<file path="config.mk">
export PLATFORM = ihp-sg13g2
export DESIGN_NAME = uart_host_loader
export DESIGN_NICKNAME = d
export VERILOG_FILES = /design/src/rtl/uart_host_loader.sv
export SDC_FILE = /design/constraint.sdc
export NUM_CORES = 1
export LEC_CHECK = 0
export BUFFER_PORTS_ARGS = -buffer_cell sg13g2_buf_2
export CAP_MARGIN = 20
export CORE_MARGIN = 30
export CORE_UTILIZATION = 45
export CTS_BUF_LIST = sg13g2_buf_8
export CTS_CLUSTER_DIAMETER = 150
export DETAILED_ROUTE_END_ITERATION = 16
export MAX_ROUTING_LAYER = Metal4
export PLACE_DENSITY = 0.76
export SLEW_MARGIN = 20
export SYNTH_ARGS = -nofsm -noshare
export SYNTH_HDL_FRONTEND = slang
export SYNTH_SLANG_ARGS = --single-unit
export TNS_END_PERCENT = 20
</file>
<file path="constraint.sdc">
create_clock -name CLK -period 1.9 [get_ports CLK]
set_clock_uncertainty 0.15 [all_clocks]
set_input_delay 0.285 -clock CLK [delete_from_list [all_inputs] [get_ports CLK]]
set_output_delay 0.285 -clock CLK [all_outputs]
set_load 0.005 [all_outputs]
</file>
<file path="src/rtl/uart_host_loader.sv">
// Host side of the UART loader protocol: sends a 32-bit step, then collects the target's reply.
// Optional reply inactivity timeout is enabled by defining UART_HOST_LOADER_TIMEOUT_EN.
module uart_host_loader #(
  parameter int SYS_CLK_FREQ     = 100,
  parameter int BAUDRATE         = 921600,
  parameter int HAS_RETURN_VALUE = 1,
  parameter int TIMEOUT_CYCLES   = 100000000
) (
  input  logic        CLK,
  input  logic        RST_N,
  input  logic        START,
  input  logic [31:0] STEP,
  output logic        BUSY,
  output logic        DONE,
  output logic [63:0] RETURN_VALUE,
  output logic [63:0] CYCLE_COUNT,
  output logic        FRAME_ERR,
  output logic        TIMEOUT,
  output logic        TXD,
  input  logic        RXD
);
  localparam longint WCNT = (longint'(SYS_CLK_FREQ) * 1000000) / longint'(BAUDRATE);
  localparam logic [32:0] BIT_LAST  = 33'(WCNT - 1);
  localparam logic [32:0] HALF_LAST = 33'(WCNT / 2 - 1);
  localparam logic [4:0]  BYTE_LAST = (HAS_RETURN_VALUE != 0) ? 5'd15 : 5'd7;

  typedef enum logic [1:0] {S_IDLE, S_TX, S_RX, S_FIN} state_t;

  state_t       state;
  logic [32:0]  baud_cnt;
  logic [3:0]   bit_idx;
  logic [4:0]   byte_idx;
  logic [31:0]  tx_buf;
  logic [7:0]   rx_byte;
  logic [127:0] acc;
  logic         rx_active;
  logic         rx_armed;
  logic         rxd_p0;
  logic         rxd_p1;
  logic         rx_stop_tick;

  assign rx_stop_tick = (state == S_RX) && rx_active && (baud_cnt == BIT_LAST) && (bit_idx == 4'd8);

`ifdef UART_HOST_LOADER_TIMEOUT_EN
  logic [31:0] idle_cnt;
  logic        timeout_hit;
  assign timeout_hit = (idle_cnt == 32'(TIMEOUT_CYCLES - 1)) && !rx_stop_tick;
`else
  logic unused_timeout_cfg;
  assign unused_timeout_cfg = ^TIMEOUT_CYCLES;
  assign TIMEOUT = 1'b0;
`endif

  always_ff @(posedge CLK or negedge RST_N) begin
    if (!RST_N) begin
      rxd_p0 <= 1'b1;
      rxd_p1 <= 1'b1;
    end else begin
      rxd_p0 <= RXD;
      rxd_p1 <= rxd_p0;
    end
  end

  always_ff @(posedge CLK or negedge RST_N) begin
    if (!RST_N) begin
      state        <= S_IDLE;
      baud_cnt     <= '0;
      bit_idx      <= '0;
      byte_idx     <= '0;
      tx_buf       <= '0;
      rx_byte      <= '0;
      acc          <= '0;
      rx_active    <= 1'b0;
      rx_armed     <= 1'b0;
      BUSY         <= 1'b0;
      DONE         <= 1'b0;
      RETURN_VALUE <= '0;
      CYCLE_COUNT  <= '0;
      FRAME_ERR    <= 1'b0;
      TXD          <= 1'b1;
`ifdef UART_HOST_LOADER_TIMEOUT_EN
      TIMEOUT      <= 1'b0;
      idle_cnt     <= '0;
`endif
    end else begin
      DONE <= 1'b0;
      case (state)
        S_IDLE: begin
          if (START && !DONE) begin
            tx_buf    <= STEP;
            acc       <= '0;
            FRAME_ERR <= 1'b0;
`ifdef UART_HOST_LOADER_TIMEOUT_EN
            TIMEOUT   <= 1'b0;
`endif
            byte_idx  <= '0;
            bit_idx   <= '0;
            baud_cnt  <= '0;
            TXD       <= 1'b0;
            BUSY      <= 1'b1;
            state     <= S_TX;
          end
        end
        // bit_idx 0 = start, 1..8 = data, 9 = stop; tx_buf shifts out LSB first across all bytes
        S_TX: begin
          if (baud_cnt == BIT_LAST) begin
            baud_cnt <= '0;
            if (bit_idx == 4'd9) begin
              bit_idx <= '0;
              if (byte_idx == 5'd3) begin
                byte_idx  <= '0;
                rx_active <= 1'b0;
                rx_armed  <= 1'b0;
`ifdef UART_HOST_LOADER_TIMEOUT_EN
                idle_cnt  <= '0;
`endif
                state     <= S_RX;
              end else begin
                byte_idx <= byte_idx + 5'd1;
                TXD      <= 1'b0;
              end
            end else begin
              bit_idx <= bit_idx + 4'd1;
              if (bit_idx == 4'd8) begin
                TXD <= 1'b1;
              end else begin
                TXD    <= tx_buf[0];
                tx_buf <= {1'b0, tx_buf[31:1]};
              end
            end
          end else begin
            baud_cnt <= baud_cnt + 33'd1;
          end
        end
        S_RX: begin
`ifdef UART_HOST_LOADER_TIMEOUT_EN
          idle_cnt <= rx_stop_tick ? '0 : idle_cnt + 32'd1;
`endif
          // After each byte the line must be seen high again, so a low stop bit cannot retrigger the hunt
          if (!rx_active) begin
            if (rxd_p1) begin
              rx_armed <= 1'b1;
              baud_cnt <= '0;
            end else if (rx_armed) begin
              if (baud_cnt == HALF_LAST) begin
                rx_active <= 1'b1;
                baud_cnt  <= '0;
                bit_idx   <= '0;
              end else begin
                baud_cnt <= baud_cnt + 33'd1;
              end
            end
          end else if (baud_cnt == BIT_LAST) begin
            baud_cnt <= '0;
            if (bit_idx == 4'd8) begin
              acc[{byte_idx[3:0], 3'b000} +: 8] <= rx_byte;
              if (!rxd_p1) FRAME_ERR <= 1'b1;
              rx_active <= 1'b0;
              rx_armed  <= 1'b0;
              if (byte_idx == BYTE_LAST) state <= S_FIN;
              else byte_idx <= byte_idx + 5'd1;
            end else begin
              rx_byte <= {rxd_p1, rx_byte[7:1]};
              bit_idx <= bit_idx + 4'd1;
            end
          end else begin
            baud_cnt <= baud_cnt + 33'd1;
          end
`ifdef UART_HOST_LOADER_TIMEOUT_EN
          if (timeout_hit) begin
            TIMEOUT <= 1'b1;
            state   <= S_FIN;
          end
`endif
        end
        S_FIN: begin
          if (HAS_RETURN_VALUE != 0) begin
            RETURN_VALUE <= acc[63:0];
            CYCLE_COUNT  <= acc[127:64];
          end else begin
            CYCLE_COUNT <= acc[63:0];
          end
          DONE  <= 1'b1;
          BUSY  <= 1'b0;
          state <= S_IDLE;
        end
        default: state <= S_IDLE;
      endcase
    end
  end
endmodule

</file>
Word-level counts from Yosys, hierarchy flattened
Cells that the tools add are included.

$lt $le $gt $ge: 0. Mux-type cells: 75. Bitwise logic cells: 1. $add $sub $neg: 4. Equality and inequality tests: 30. Multiply operators: 0. Div/mod/pow operators: 0. Reductions and logical operators: 20. Shift operators: 2.

Operator list (count): 2-to-1 mux 128 bit (4); one-hot mux 128 bit (2 select lines) (1); 2-to-1 mux 33 bit (6); bitwise mux 128 bit (1); 2-to-1 mux 32 bit (4); variable shift 8 x 9 -> 128 bit (first input constant) (1); indexed part select 8 x 9 -> 128 bit (1); one-hot mux 33 bit (3 select lines) (1); one-hot mux 32 bit (2 select lines) (1); 2-to-1 mux 5 bit (8); 2-to-1 mux 4 bit (9); adder 33 x 1 -> 33 bit (second input constant) (1); equality test 33 x 6 -> 1 bit (second input constant) (1); equality test 33 x 7 -> 1 bit (second input constant) (1); 2-to-1 mux 1 bit (24); AND reduction 8 bit (3); != test 2 bit (second input constant) (9); 2-to-1 mux 2 bit (8); != test 3 bit (second input constant) (5); one-hot mux 5 bit (3 select lines) (1); one-hot mux 4 bit (3 select lines) (1); AND reduction 4 bit (3); one-hot mux 1 bit (2 select lines) (5); AND reduction 5 bit (2); other kinds (22) (31).

Word-level logic and storage cells: 149. Memory bits (writable): 0. Memory bits (read-only): 0. Bits of input ports: 36. Memories: 0. Register bits after elaboration: 348. Latch bits: 0. Output and inout bits: 133.

Depth between registers and ports, before layout
Gate-level depths: netlist of run 1.

Depth after elaboration: 7. Gate-level depth with buffers: 11.

Worst setup path after synthesis of run 1
No wires, ideal clock.

Path kind: reg-to-reg. From: reg baud_cnt[0]. To: reg acc[30]. Path slack: 203 ps. Clock period less this slack: 1697 ps. Stages on the path, launching flop included: 12. Data arrival time: 1419 ps. Buffers on the path: 5. Setup time: 128 ps. Required time: 1622 ps. Cells stage by stage: dfrbpq_1 > buf_4 > and3_1 > buf_2 > nand4_1 > nor4_2 > or2_1 > buf_8 > buf_8 > nand4_1 > buf_4 > o21ai_1.

Cells in the longest elaborated chain, start to end: 3.

Ends and longest elaborated chain: start, declared (line 30) `logic [32:0] baud_cnt;`; start signal, assigned (line 132) `baud_cnt <= baud_cnt + 33'd1;`; start signal, assigned (line 150) `baud_cnt <= baud_cnt + 33'd1;`; start signal, assigned (line 167) `baud_cnt <= baud_cnt + 33'd1;`; equality test 33 x 7 -> 1 bit (line 153) `end else if (baud_cnt == BIT_LAST) begin`; != test 2 x 1 -> 1 bit (no source line); AND reduction 5 bit (no source line); end signal, assigned by index (line 156) `acc[{byte_idx[3:0], 3'b000} +: 8] <= rx_byte;`; end, declared (line 35) `logic [127:0] acc;`.

Every way passes these cells. A chain may end at the register's enable or synchronous reset.

Final worst setup path of run 1
From: reg state[1]. To: reg tx_buf[13].

Cells in the longest elaborated chain, start to end: 3.

Ends and longest elaborated chain: start, declared (line 29) `state_t state;`; start signal, assigned (line 66) `state <= S_IDLE;`; start signal, assigned (line 101) `state <= S_TX;`; start signal, assigned (line 117) `state <= S_RX;`; equality test 2 x 1 -> 1 bit / zero test 2 bit (equally long branches) (line 87) `case (state)`; != test 2 bit (no source line) / nonzero test 2 bit (equally long branches); AND reduction 5 bit (no source line); end signal, assigned (line 128) `tx_buf <= {1'b0, tx_buf[31:1]};`; end, declared (line 33) `logic [31:0] tx_buf;`.

Several ways; a longest one is shown, not always the timed one.

==> flow_results.org, run 1 <==
** Finish
- Number of filler instances in the final layout :: 3343
- Cells fill 51.2% of the core in the end.
- Count of inserted antenna diode cells :: 0
- Area grow syn2layout :: 12.5%
- # nets final :: 1694
- Share of post-route cells with drive strength above 1 :: 17.2%
- Final standard cell area without fillers :: 32200 sq um

** STA
- Max Slew Vio Count :: 0
- The number of max-fanout violations in the final report was 0.
- Derived from the worst setup path, the maximum achievable clock frequency is 0.550 GHz.
- Setup violations remaining at the end of the flow were counted as 0.
- The worst path uses 95.6% of the clock period.
- Final critical path time including I/O delays and setup :: 1.82 ns
- In the final timing run, aggregate negative setup slack is 0 ns.
- At the pin with the least slew margin, the transition time is 0.498 ns.
- Final hold slack :: 0.0459 ns
- Relative max-transition margin :: 80.1%
- Count of endpoints failing hold in the final timing report :: 0

** Clocking
- Number of buffers created by CTS :: 53
- Latest clock arrival within the worst-skew pair :: 0.30 ns
- Clock-pin slew was measured on the worst setup and hold paths at 0.03 ns.
- Clk buf depth :: 3
- Root cell of the clock tree :: sg13g2_buf_8
- The H-tree was split into 3 levels.
- TritonCTS built the clock tree.
- The tree built by TritonCTS fans out to 348 sinks.

** Floorplan
- The total area inside the core boundary comes to 62900 sq um.
- Num ports :: 169
- During tapcell insertion the tool placed 0 well taps.
- After floorplanning, the core was divided into 66 placement rows.
- From left edge to right edge, the die measures 312 um.
- Initial Util :: 45.5%
- Vertical die dimension :: 312 um
- Die footprint :: 97500 sq um

** Synth
- After synthesis the netlist holds a flip-flop and latch count of 348.
- Distinct cells, synth :: 30
- Total nets after synthesis :: 1389
- After technology mapping, the gate count stands at 1353.
- The mapped netlist covers 28600 sq um.
- For this run, the number of Yosys warnings is 1.
- The average instance in the mapped netlist occupies 21.2 sq um.
- Sequential elements use 59.5% of the synthesized area.

** Power and ir drop
- Power comes to 16.0 mW.
- Internal Pwr Total :: 13.3 mW
- Proportion of power drawn by combinational gates :: 7.9%
- Clock network power share :: 24.9%
- Reported net switching power :: 2.63 mW
- Power per standard cell area :: 496 nW/um^2
- Switching Fraction :: 16.4%
- Sequential cells burn 67.2% of the power.
- In this run the static leakage power is 2130 nW.
- Peak supply drop :: 9050 uV

** Setup path
- For this run, the slowest stage of the critical path takes 0.23 ns.
- Of all nets on the critical path, the largest fanout is 8.
- Measured in cells, the most critical reg-to-reg path has a length of 8.
- Reg2Reg Launch Point :: state[1]
- Minimum setup slack among reg-to-reg paths :: 0.08 ns
- Critical path launch point type :: flop
- The endpoint identified for the worst register-to-register timing path is tx_buf[13].
- Cells along the critical path :: buf_1 -> buf_1 -> nand2b_1 -> buf_1 -> buf_1 -> buf_1 -> mux2_1 -> mux2_1
- Broken down by cell family, the worst path's largest delay share belongs to buffers and inverters.
- Data on the critical path is required at its endpoint by 1.92 ns.
- The worst setup path is captured at a flop.
- Most common cell type on the critical path :: sg13g2_buf_1
- The largest individual stage delay along the critical path comes from the cell sg13g2_buf_1.
- STA puts the critical path data arrival time at 1.84 ns.
- The number of buffers and inverters on the critical path is 5.
- Type of the worst setup path :: reg2reg

** Place
- In this run the cell area measured after placement is 30800 sq um.
- At the end of routability-driven placement, the weighted congestion stood at 0.662.
- Port bufs :: 167
- Detailed placement ended at an HPWL of 43200 um.

** Worst hold path
- In this run the most critical hold path is launched from STEP[31].
- Endpoint of the worst hold-timing path :: tx_buf[31]
- The worst hold path passes through 2 cells.
- The min-delay analysis places its worst path in the category in2reg.

** Global routing
- The first global-routing pass estimated 83300 um of wire.
- Antenna violations before repair :: 0
- Remaining global-route overflow :: 0
- Total Routing Usage GR :: 9.98%
- Entering global routing, the biggest net connects 9 pins.
- The number of global-route vias before repair is 11300.

** Run status
- Run status :: complete, no violations

** Drt
- The count of nets left with antenna violations once routing finished came out at 0.
- First-pass DRT Iterations :: 4
- In the routed layout, each cell is associated on average with a via count of 6.61.
- Initial DRC Count :: 675
- After detailed routing, the number of remaining DRC violations is 0.
- Total vias in the final route :: 11000
- Wirelength per Cell :: 33.5 um
- Overall routed net length :: 55600 um

** Flow run
- Max-cap violations in this run came to 0.
-- Yosys cell counts, drive strengths merged --
master	instances	area share, %
a21o	18	0.80
a21oi	21	0.67
a221oi	2	0.10
a22oi	9	0.34
and2	25	0.79
and3	9	0.40
and4	6	0.30
buf	127	3.8
dfrbpq	348	60
inv	17	0.32
mux2	290	18
nand2	109	2.8
nand2b	20	0.63
nand3	57	1.8
nand3b	7	0.31
nand4	24	0.91
nor2	99	2.5
nor2b	5	0.16
nor3	16	0.53
nor4	12	0.65
o21ai	113	3.6
or2	7	0.22
or3	7	0.31
or4	4	0.20
tielo	1	0.025
-- final cells by class --
| type | instances | area [sq um] | area share, % |
|---|---|---|---|
| clock buffer | 57 | 1340 | 4.18 |
| clock inverter | 1 | 10.9 | 0.0338 |
| inverter | 17 | 92.5 | 0.287 |
| multi-input combinational | 860 | 10500 | 32.5 |
| sequential | 348 | 17000 | 52.9 |
| tie | 1 | 7.26 | 0.0225 |
| timing repair buffer | 377 | 3250 | 10.1 |
-- sequential cells by signal, indices dropped and copies added, names as in the netlist, 2 cells and up --
register,count
rx_byte,8
bit_idx,4
tx_buf,32
RETURN_VALUE,64
baud_cnt,33
CYCLE_COUNT,64
byte_idx,5
state,2
acc,128
-- per-layer routing --
metal   share of wire, %  routed length (um)  vias up  global-route usage, %
Metal5                 0                   0        -                      -
Metal4               2.4                1350        0                 0.0435
Metal2                53               29700     5139                   18.1
Metal3                44               24500      247                   11.4
Metal1                 -                   -     5592                      -
-- how the worst max path moves through the flow --
| stage | start | to | slack, ns | cells past startpoint |
|---|---|---|---|---|
| finish | state[1] | tx_buf[13] | 0.08 | 8 |
| global placement | baud_cnt[16] | acc[45] | 0.09 | 8 |
| global route | baud_cnt[1] | baud_cnt[22] | -0.006 | 7 |
| detailed placement | baud_cnt[13] | acc[23] | 0.03 | 8 |
| CTS | baud_cnt[13] | acc[19] | 0.02 | 8 |
| floorplan | baud_cnt[0] | acc[30] | 0.20 | 11 |
-- cells by family (layout without fill, tap and decap cells) --
kind of cell | Yosys count | after routing | share of synthesized area (%)
muxes | 290 | 290 | 18.4
buffers and inverters | 144 | 452 | 4.07
AOI/OAI and AO/OA | 163 | 163 | 5.49
and+or+nand+nor | 407 | 407 | 12.5
other | 1 | 1 | 0.0253
DFF | 348 | 348 | 59.5
-- per-stage QoR --
step,setup WS [ns],std cells
after floorplan,0.203,1353
after global placement,0.0903,1601
after detailed placement,0.0322,1601
after CTS,0.0175,1660
after global routing,-0.00618,1661
final,0.0827,1661
-- placed cells by master, fill, tap and decap left out --
| master | n |
|---|---|
| sg13g2_nor2b_1 | 5 |
| sg13g2_nand3_1 | 57 |
| sg13g2_dlygate4sd3_1 | 1 |
| sg13g2_and3_1 | 9 |
| sg13g2_nand4_1 | 24 |
| sg13g2_nor3_1 | 13 |
| sg13g2_nor3_2 | 3 |
| sg13g2_tielo | 1 |
| sg13g2_nor2_1 | 99 |
| sg13g2_nand3b_1 | 7 |
| sg13g2_buf_1 | 160 |
| sg13g2_o21ai_1 | 113 |
| sg13g2_or4_1 | 4 |
| sg13g2_inv_1 | 17 |
| sg13g2_or2_2 | 1 |
| sg13g2_a21o_1 | 18 |
| sg13g2_inv_4 | 1 |
| sg13g2_nand2b_1 | 20 |
| sg13g2_dfrbpq_1 | 348 |
| sg13g2_or2_1 | 6 |
| sg13g2_buf_8 | 60 |
| sg13g2_nor4_2 | 7 |
| sg13g2_a22oi_1 | 9 |
| sg13g2_buf_4 | 12 |
| sg13g2_a221oi_1 | 2 |
| sg13g2_nand2_1 | 109 |
| sg13g2_and4_1 | 6 |
| sg13g2_and2_1 | 25 |
| sg13g2_nor4_1 | 5 |
| sg13g2_or3_1 | 7 |
| sg13g2_mux2_1 | 290 |
| sg13g2_a21oi_1 | 21 |
| sg13g2_buf_2 | 201 |
-- power groups by stage --
| stage | Combinational, mW | Clock, mW | Sequential (mW) |
|---|---|---|---|
| floorplan | 0.937 | 0 | 10.7 |
| global placement | 1.19 | 0 | 10.8 |
| detailed placement | 1.24 | 0 | 10.8 |
| CTS | 1.25 | 4.00 | 10.7 |
| global route | 1.38 | 4.26 | 10.8 |
| finish | 1.26 | 3.97 | 10.7 |
-- timing repair --
action | in CTS | in global routing
endpoints found under the hold margin | 1 | 0
setup endpoints to repair | 0 | 151
resized for setup | 0 | 10
setup buffers | 0 | 1
hold buffers | 1 | 0
Power figures use the tool's default switching activity.
==> run 2, diff against run 1 <==
clock period = 2.1 ns   (was 1.9 ns; I/O delays follow)
==> flow_results.org, run 2 (synthesized netlist as in run 1, its figures left out) <==
** Run status
- Run status: complete, no violations (unchanged).

** Finish
- Number of filler instances in the final layout :: 3337 (was 3343)
- The post-synthesis to final-layout area growth is 11.6% (was 12.5%).
- The share of final-layout standard cells stronger than drive strength 1 was 15.8% (was 17.2%).
- Reg with most FFs :: acc (unchanged)
- Number of flip-flops under the largest register name :: 128 (unchanged)
- Final core utilization :: 50.8% (was 51.2%)
- The antenna diode count came to 0 (unchanged).
- Most frequent cells in the layout :: 348 x sg13g2_dfrbpq_1, 290 x sg13g2_mux2_1, 187 x sg13g2_buf_2, 163 x sg13g2_buf_1, 113 x sg13g2_o21ai_1 (was 348 x sg13g2_dfrbpq_1, 290 x sg13g2_mux2_1, 201 x sg13g2_buf_2, 160 x sg13g2_buf_1, 113 x sg13g2_o21ai_1)
- Top flop regs: acc (128), CYCLE_COUNT (64), RETURN_VALUE (64) (unchanged).
- The most common cell after layout, fill and taps aside was sg13g2_dfrbpq_1 (unchanged).
- The net total in the final layout came to 1676 (was 1694).
- The register area is 17000 sq um (unchanged).
- Area of the multi-input gates :: 10400 sq um (was 10500 sq um)

** Setup path
- The critical path startpoint category is a flop (unchanged).
- The kind of capture point of the worst setup path is a flop (unchanged).
- The worst path buffer plus inverter count is 3 (was 5).
- Worst setup path startpoint :: baud_cnt[20] (was state[1])
- The classification of the worst setup path is reg2reg (unchanged).
- The data arrival time of the critical path is 1.99 ns (was 1.84 ns).
- Dominant delay contributor by cell family on the critical path :: simple AND/OR/NAND/NOR gates (was buffers and inverters)
- Crit Path Max Fanout :: 8 (unchanged)
- Required time reported for the critical path endpoint :: 2.10 ns (was 1.92 ns)
- The worst flop-to-flop path startpoint is baud_cnt[20] (was state[1]).
- Cells along the critical path: nor4_2 -> nand4_1 -> buf_2 -> nor4_2 -> or2_1 -> buf_2 -> nand4_1 -> buf_1 -> o21ai_1 (was buf_1 -> buf_1 -> nand2b_1 -> buf_1 -> buf_1 -> buf_1 -> mux2_1 -> mux2_1).
- Worst stage delay on the critical path :: 0.24 ns (was 0.23 ns)
- Crit path max-delay cell type :: sg13g2_dfrbpq_1 (was sg13g2_buf_1)

** STA
- Worst Max-Slew Pin Slew :: 0.403 ns (was 0.498 ns)
- The final critical-path required period is 1.99 ns (was 1.82 ns).
- Fraction of the cycle the final worst path needs :: 94.9% (was 95.6%)
- Relative max-transition margin :: 83.9% (was 80.1%)
- The count of endpoints failing setup in the final report was 0 (unchanged).
- Number of max-fanout violations in the final report :: 0 (unchanged)
- The maximum achievable frequency came to 0.502 GHz (was 0.550 GHz).
- Max Slew Vio Count :: 0 (unchanged)
- Count of endpoints failing hold in the final timing report :: 0 (unchanged)

** Clocking
- The total CTS buffers is 53 (unchanged).
- The H-tree depth was 3 (unchanged).
- Root cell of the clock tree :: sg13g2_buf_8 (unchanged)
- Number of cells upsized or downsized after cts :: 0 (unchanged)
- The largest buffer count on any clock path is 3 (unchanged).
- The insertion delay of the later-clocked pin in the worst-skew pair was 0.29 ns (was 0.30 ns).
- The clock tree from TritonCTS was built (unchanged).
- The number of clock sinks was 348 (unchanged).
- CTS clk-pin slew, worst paths :: 0.03 ns (about the same)

** Power and ir drop
- Power per standard cell area :: 451 nW/um^2 (was 496 nW/um^2)
- Total Power :: 14.4 mW (was 16.0 mW)
- The worst supply voltage drop on vdd was 5520 uV (was 9050 uV).
- The total leakage power is 2140 nW (was 2130 nW).

** Floorplan
- Initial Util :: 45.5% (unchanged)
- Num ports :: 169 (unchanged)
- The overall die area was 97500 sq um (unchanged).
- The vertical die dimension is 312 um (unchanged).
- Horizontal die dimension :: 312 um (unchanged)
- Count of inserted tapcells :: 0 (unchanged)
- The placeable core region was 62900 sq um (unchanged).
- The floorplan row count was 66 (unchanged).

** Drt
- The post-route antenna net violation count came to 0 (unchanged).
- Initial DRC Count :: 616 (was 675)
- The routed length on Metal3 is 24500 um (about the same).
- The number of search-and-repair iterations in the first detailed-routing pass is 5 (was 4).
- The detail-routed via count per cell is 6.63 (was 6.61).
- The final routed wirelength across all metal layers was 54600 um (was 55600 um).
- The Metal2 layer wirelength in the final routing was 28700 um (was 29700 um).
- Drt drc :: 0 (unchanged)
- Wirelength per Cell :: 33.2 um (was 33.5 um)
- Wire length on Metal4 :: 1410 um (was 1350 um)
- Total vias in the final route :: 10900 (was 11000)

** Flow run
- The count of max-cap constraint violations is 0 (unchanged).

** Place
- Routability congestion estimate from global placement :: 0.663 (was 0.662)
- Port bufs :: 167 (unchanged)
- The half-perimeter wire length after placement came to 42400 um (was 43200 um).

** Global routing
- The global route total overflow was 0 (unchanged).
- First-pass GRT wire length :: 82500 um (was 83300 um)
- The total routing resource utilization after global routing is 9.86% (was 9.98%).
- The number of antenna violations at the first check in global routing is 0 (unchanged).
- Pin count of the biggest net entering global routing :: 9 (unchanged)
- Via count of the first global-routing pass :: 11300 (about the same)

** Worst hold path
- Hold Path Origin :: STEP[31] (unchanged)
- The kind of path behind the tightest hold check is in2reg (unchanged).
## run 2: cell count changes in the layout (fill, tap and decap cells not counted), sizes merged
cell and change:
buf -18
## run 2: path summary, 6_finish.rpt
check	to	slack, ns	depth (start not counted)
max	acc[27]	0.11	9
min	tx_buf[31]	0.05	2
max reg2reg	acc[27]	0.11	9
min reg2reg	rxd_p1	0.07	0
max in group asynchronous	acc[67]	0.99	4
min in group asynchronous	CYCLE_COUNT[37]	0.12	1
## run 2: final cells by class
type	instances	area share [%]
timing repair buffer	359	9.51
multi-input combinational	860	32.6
inverter	17	0.290
tie	1	0.0227
clock inverter	1	0.0341
sequential	348	53.4
clock buffer	57	4.21
## run 2: power by group
group / switching [mW] / internal (mW)
combinational: 0.558 / 0.554
sequential: 0.201 / 9.52
clock: 1.58 / 2.00
## run 2: through the flow
stage	setup TNS (ns)	hold WS (ns)	instance area, sq um	cells	worst slack, ns
after global placement	0	0.0611	30600	1580	0.180
after detailed placement	0	0.0622	30600	1580	0.125
after floorplan	0	0.0336	28600	1353	0.403
after global routing	-0.0942	0.0176	32000	1643	-0.0407
after CTS	0	0.0278	31900	1639	0.109
final	0	0.0543	32000	1643	0.107
## run 2: what timing repair did
action,4_1_cts,5_1_grt
setup buffers,0,4
hold endpoints to repair,1,0
endpoints found under the setup margin,0,71
hold buffers,1,0
## run 2: layer usage
metal	vias up	GRT usage, %	part of all wire, %
Metal5	-	-	0
Metal4	0	0.152	2.6
Metal3	251	11.5	45
Metal2	5072	17.5	53
Metal1	5568	-	-
==> run 3, diff against run 2 <==
CORE_UTILIZATION = 55   (was 45)
PLACE_DENSITY = 0.78   (was 0.76)
==> flow_results.org, run 3 (synthesized netlist as in run 1, its figures left out) <==
** Flow run
- The count of max-cap constraint violations came to 0 (unchanged).

** Clocking
- CTS clk-pin slew, worst paths :: 0.03 ns (about the same)
- The number of clock sinks came to 348 (unchanged).
- The total CTS buffers came to 53 (unchanged).
- Number of cells upsized or downsized after cts :: 0 (unchanged)
- Clk buf depth :: 3 (unchanged)
- Root cell of the clock tree :: sg13g2_buf_8 (unchanged)
- Count of H-tree levels built during CTS :: 3 (unchanged)
- The clock tree from TritonCTS was built (unchanged).
- The insertion delay of the later-clocked pin in the worst-skew pair is 0.30 ns (was 0.29 ns).

** STA
- The period utilization was 93.7% (was 94.9%).
- Number of max-fanout violations in the final report :: 0 (unchanged)
- Max Slew Vio Count :: 0 (unchanged)
- Min setup slack post-route :: 0.133 ns (was 0.107 ns)
- The relative slew slack is 80.0% (was 83.9%).
- Final setup fails :: 0 (unchanged)
- Count of endpoints failing hold in the final timing report :: 0 (unchanged)
- Maximum clock frequency :: 0.508 GHz (was 0.502 GHz)
- The sum of negative setup slack is 0 ns (unchanged).
- Worst Max-Slew Pin Slew :: 0.502 ns (was 0.403 ns)
- Final critical path time including I/O delays and setup :: 1.97 ns (was 1.99 ns)

** Setup path
- The classification of the worst setup path was reg2reg (unchanged).
- Minimum setup slack among reg-to-reg paths :: 0.13 ns (was 0.11 ns)
- The data arrival time of the critical path came to 1.99 ns (about the same).
- Crit Path Max Fanout :: 8 (unchanged)
- Cells along the critical path :: nor4_1 -> nand3_1 -> nor4_2 -> or2_1 -> buf_1 -> nand2_1 -> buf_1 -> mux2_1 (was nor4_2 -> nand4_1 -> buf_2 -> nor4_2 -> or2_1 -> buf_2 -> nand4_1 -> buf_1 -> o21ai_1)
- Worst stage delay on the critical path :: 0.23 ns (was 0.24 ns)
- The kind of capture point of the worst setup path was a flop (unchanged).
- The worst path required time was 2.13 ns (was 2.10 ns).
- The slowest stage cell on the critical path was sg13g2_dfrbpq_1 (unchanged).
- Critical path launch point type :: flop (unchanged)
- In this design, the critical path's most frequently occurring cell is sg13g2_buf_1.

** Drt
- The wire length per cell after detailed routing is 32.5 um (was 33.2 um).
- First-pass DRT Iterations :: 5 (unchanged)
- The initial DRC count was 739 (was 616).
- The Metal2 layer wirelength in the final routing came to 28700 um (about the same).
- Total vias in the final route :: 10800 (was 10900)
- The remaining routing DRC violations was 0 (unchanged).
- Top routing layer used :: Metal4 (unchanged)
- The routed length on Metal3 came to 23200 um (was 24500 um).
- The final routed wirelength across all metal layers was 53500 um (was 54600 um).
- The total length of routed Metal4 wires came to 1580 um (was 1410 um).
- Antenna-violating nets left :: 0 (unchanged)
- Number of vias per cell :: 6.54 (was 6.63)

** Finish
- Top flop regs: acc (128), CYCLE_COUNT (64), RETURN_VALUE (64) (unchanged).
- The utilization after layout was 61.9% (was 50.8%).
- The final standard cell area without fillers was 31900 sq um (was 32000 sq um).
- The number of cells in the finished layout apart from fillers was 1645 (was 1643).
- The register ranked first by flip-flop count was acc (unchanged).
- Area grow syn2layout :: 11.5% (was 11.6%)
- The share of final-layout standard cells stronger than drive strength 1 was 15.1% (was 15.8%).
- Number of flip-flops under the largest register name :: 128 (unchanged)
- The number of inserted filler cells in the final layout is 2455 (was 3337).
- The most common cell after layout, fill and taps aside is sg13g2_dfrbpq_1 (unchanged).
- # nets final :: 1678 (was 1676)
- Count of inserted antenna diode cells :: 0 (unchanged)
- Most frequent cells in the layout :: 348 x sg13g2_dfrbpq_1, 290 x sg13g2_mux2_1, 181 x sg13g2_buf_2, 176 x sg13g2_buf_1, 113 x sg13g2_o21ai_1 (was 348 x sg13g2_dfrbpq_1, 290 x sg13g2_mux2_1, 187 x sg13g2_buf_2, 163 x sg13g2_buf_1, 113 x sg13g2_o21ai_1)

** Floorplan
- Initial Util :: 55.5% (was 45.5%)
- The placeable core region is 51600 sq um (was 62900 sq um).
- Vertical die dimension :: 288 um (was 312 um)
- The overall die area is 83000 sq um (was 97500 sq um).
- The floorplan die width was 288 um (was 312 um).
- Count of inserted tapcells :: 0 (unchanged)
- Number of standard-cell rows in the floorplan :: 60 (was 66)
- The I/O pin count is 169 (unchanged).

** Global routing
- First-pass GRT wire length :: 82000 um (was 82500 um)
- Via count of the first global-routing pass :: 11200 (was 11300)
- The total routing resource utilization after global routing is 11.4% (was 9.86%).
- Antenna violations before repair :: 0 (unchanged)
- The largest net degree at the start of global routing is 9 (unchanged).
- The global route total overflow came to 0 (unchanged).

** Place
- The count of placed standard cells including taps came to 1582 (was 1580).
- The half-perimeter wire length after placement was 41600 um (was 42400 um).
- Port bufs :: 167 (unchanged)
- Area after detailed placement :: 30500 sq um (was 30600 sq um)
- Routability congestion estimate from global placement :: 0.661 (was 0.663)
- Pre-CTS setup slack :: 0.0594 ns (was 0.125 ns)

** Power and ir drop
- Leakage component of the power :: 1440 nW (was 2140 nW)
- The worst supply voltage drop on vdd came to 6990 uV (was 5520 uV).
- The total power density per cell area was 452 nW/um^2 (was 451 nW/um^2).

** Worst hold path
- The kind of path behind the tightest hold check is reg2reg (was in2reg).

** Run status
- Run status :: complete, no violations (unchanged)
[run 3: power breakdown]
part	total, mW	switching, mW	internal (mW)
clock	3.58	1.58	2.00
sequential	9.71	0.197	9.52
combinational	1.13	0.570	0.558
total	14.4	2.34	12.1
[run 3: critical path, delay by kind of cell (launching register included)]
family        cells  cell delay [ns]
flops             1             0.23
buf+inv           2             0.39
simple gates      5             0.87
mux               1             0.18
[run 3: worst paths after layout]
check	start	cells past startpoint	end
max	baud_cnt[25]	8	acc[64]
min	rxd_p0	0	rxd_p1
max reg2reg	baud_cnt[25]	8	acc[64]
min reg2reg	rxd_p0	0	rxd_p1
max in group asynchronous	RST_N	5	acc[43]
min in group asynchronous	RST_N	2	baud_cnt[19]
[run 3: metrics by stage]
stage / power [mW] / hold slack, ns
floorplan: 10.6 / 0.0336
detailed placement: 10.9 / 0.0404
CTS: 14.4 / 0.0380
finish: 14.4 / 0.0551
global placement: 10.9 / 0.0349
global route: 14.8 / 0.0157
[run 3: area by class of cell]
| class | instances | area, sq um | area share (%) |
|---|---|---|---|
| repair buffers | 361 | 3020 | 9.45 |
| inverters | 17 | 92.5 | 0.290 |
| flip-flops and latches | 348 | 17000 | 53.4 |
| tie cells | 1 | 7.26 | 0.0227 |
| multi-input cells | 860 | 10400 | 32.6 |
| clock buffers | 57 | 1340 | 4.21 |
| clock inverters | 1 | 10.9 | 0.0341 |
[run 3: routing by layer]
metal	GRT usage, %	vias to the layer above
Metal5	-	-
Metal4	0.416	0
Metal3	12.6	218
Metal2	20.8	4976
Metal1	-	5570
[run 3: timing repair]
item	in CTS	in global routing
endpoints found under the hold margin	1	0
setup endpoints to repair	0	75
hold buffers	1	0
setup buffers	0	4
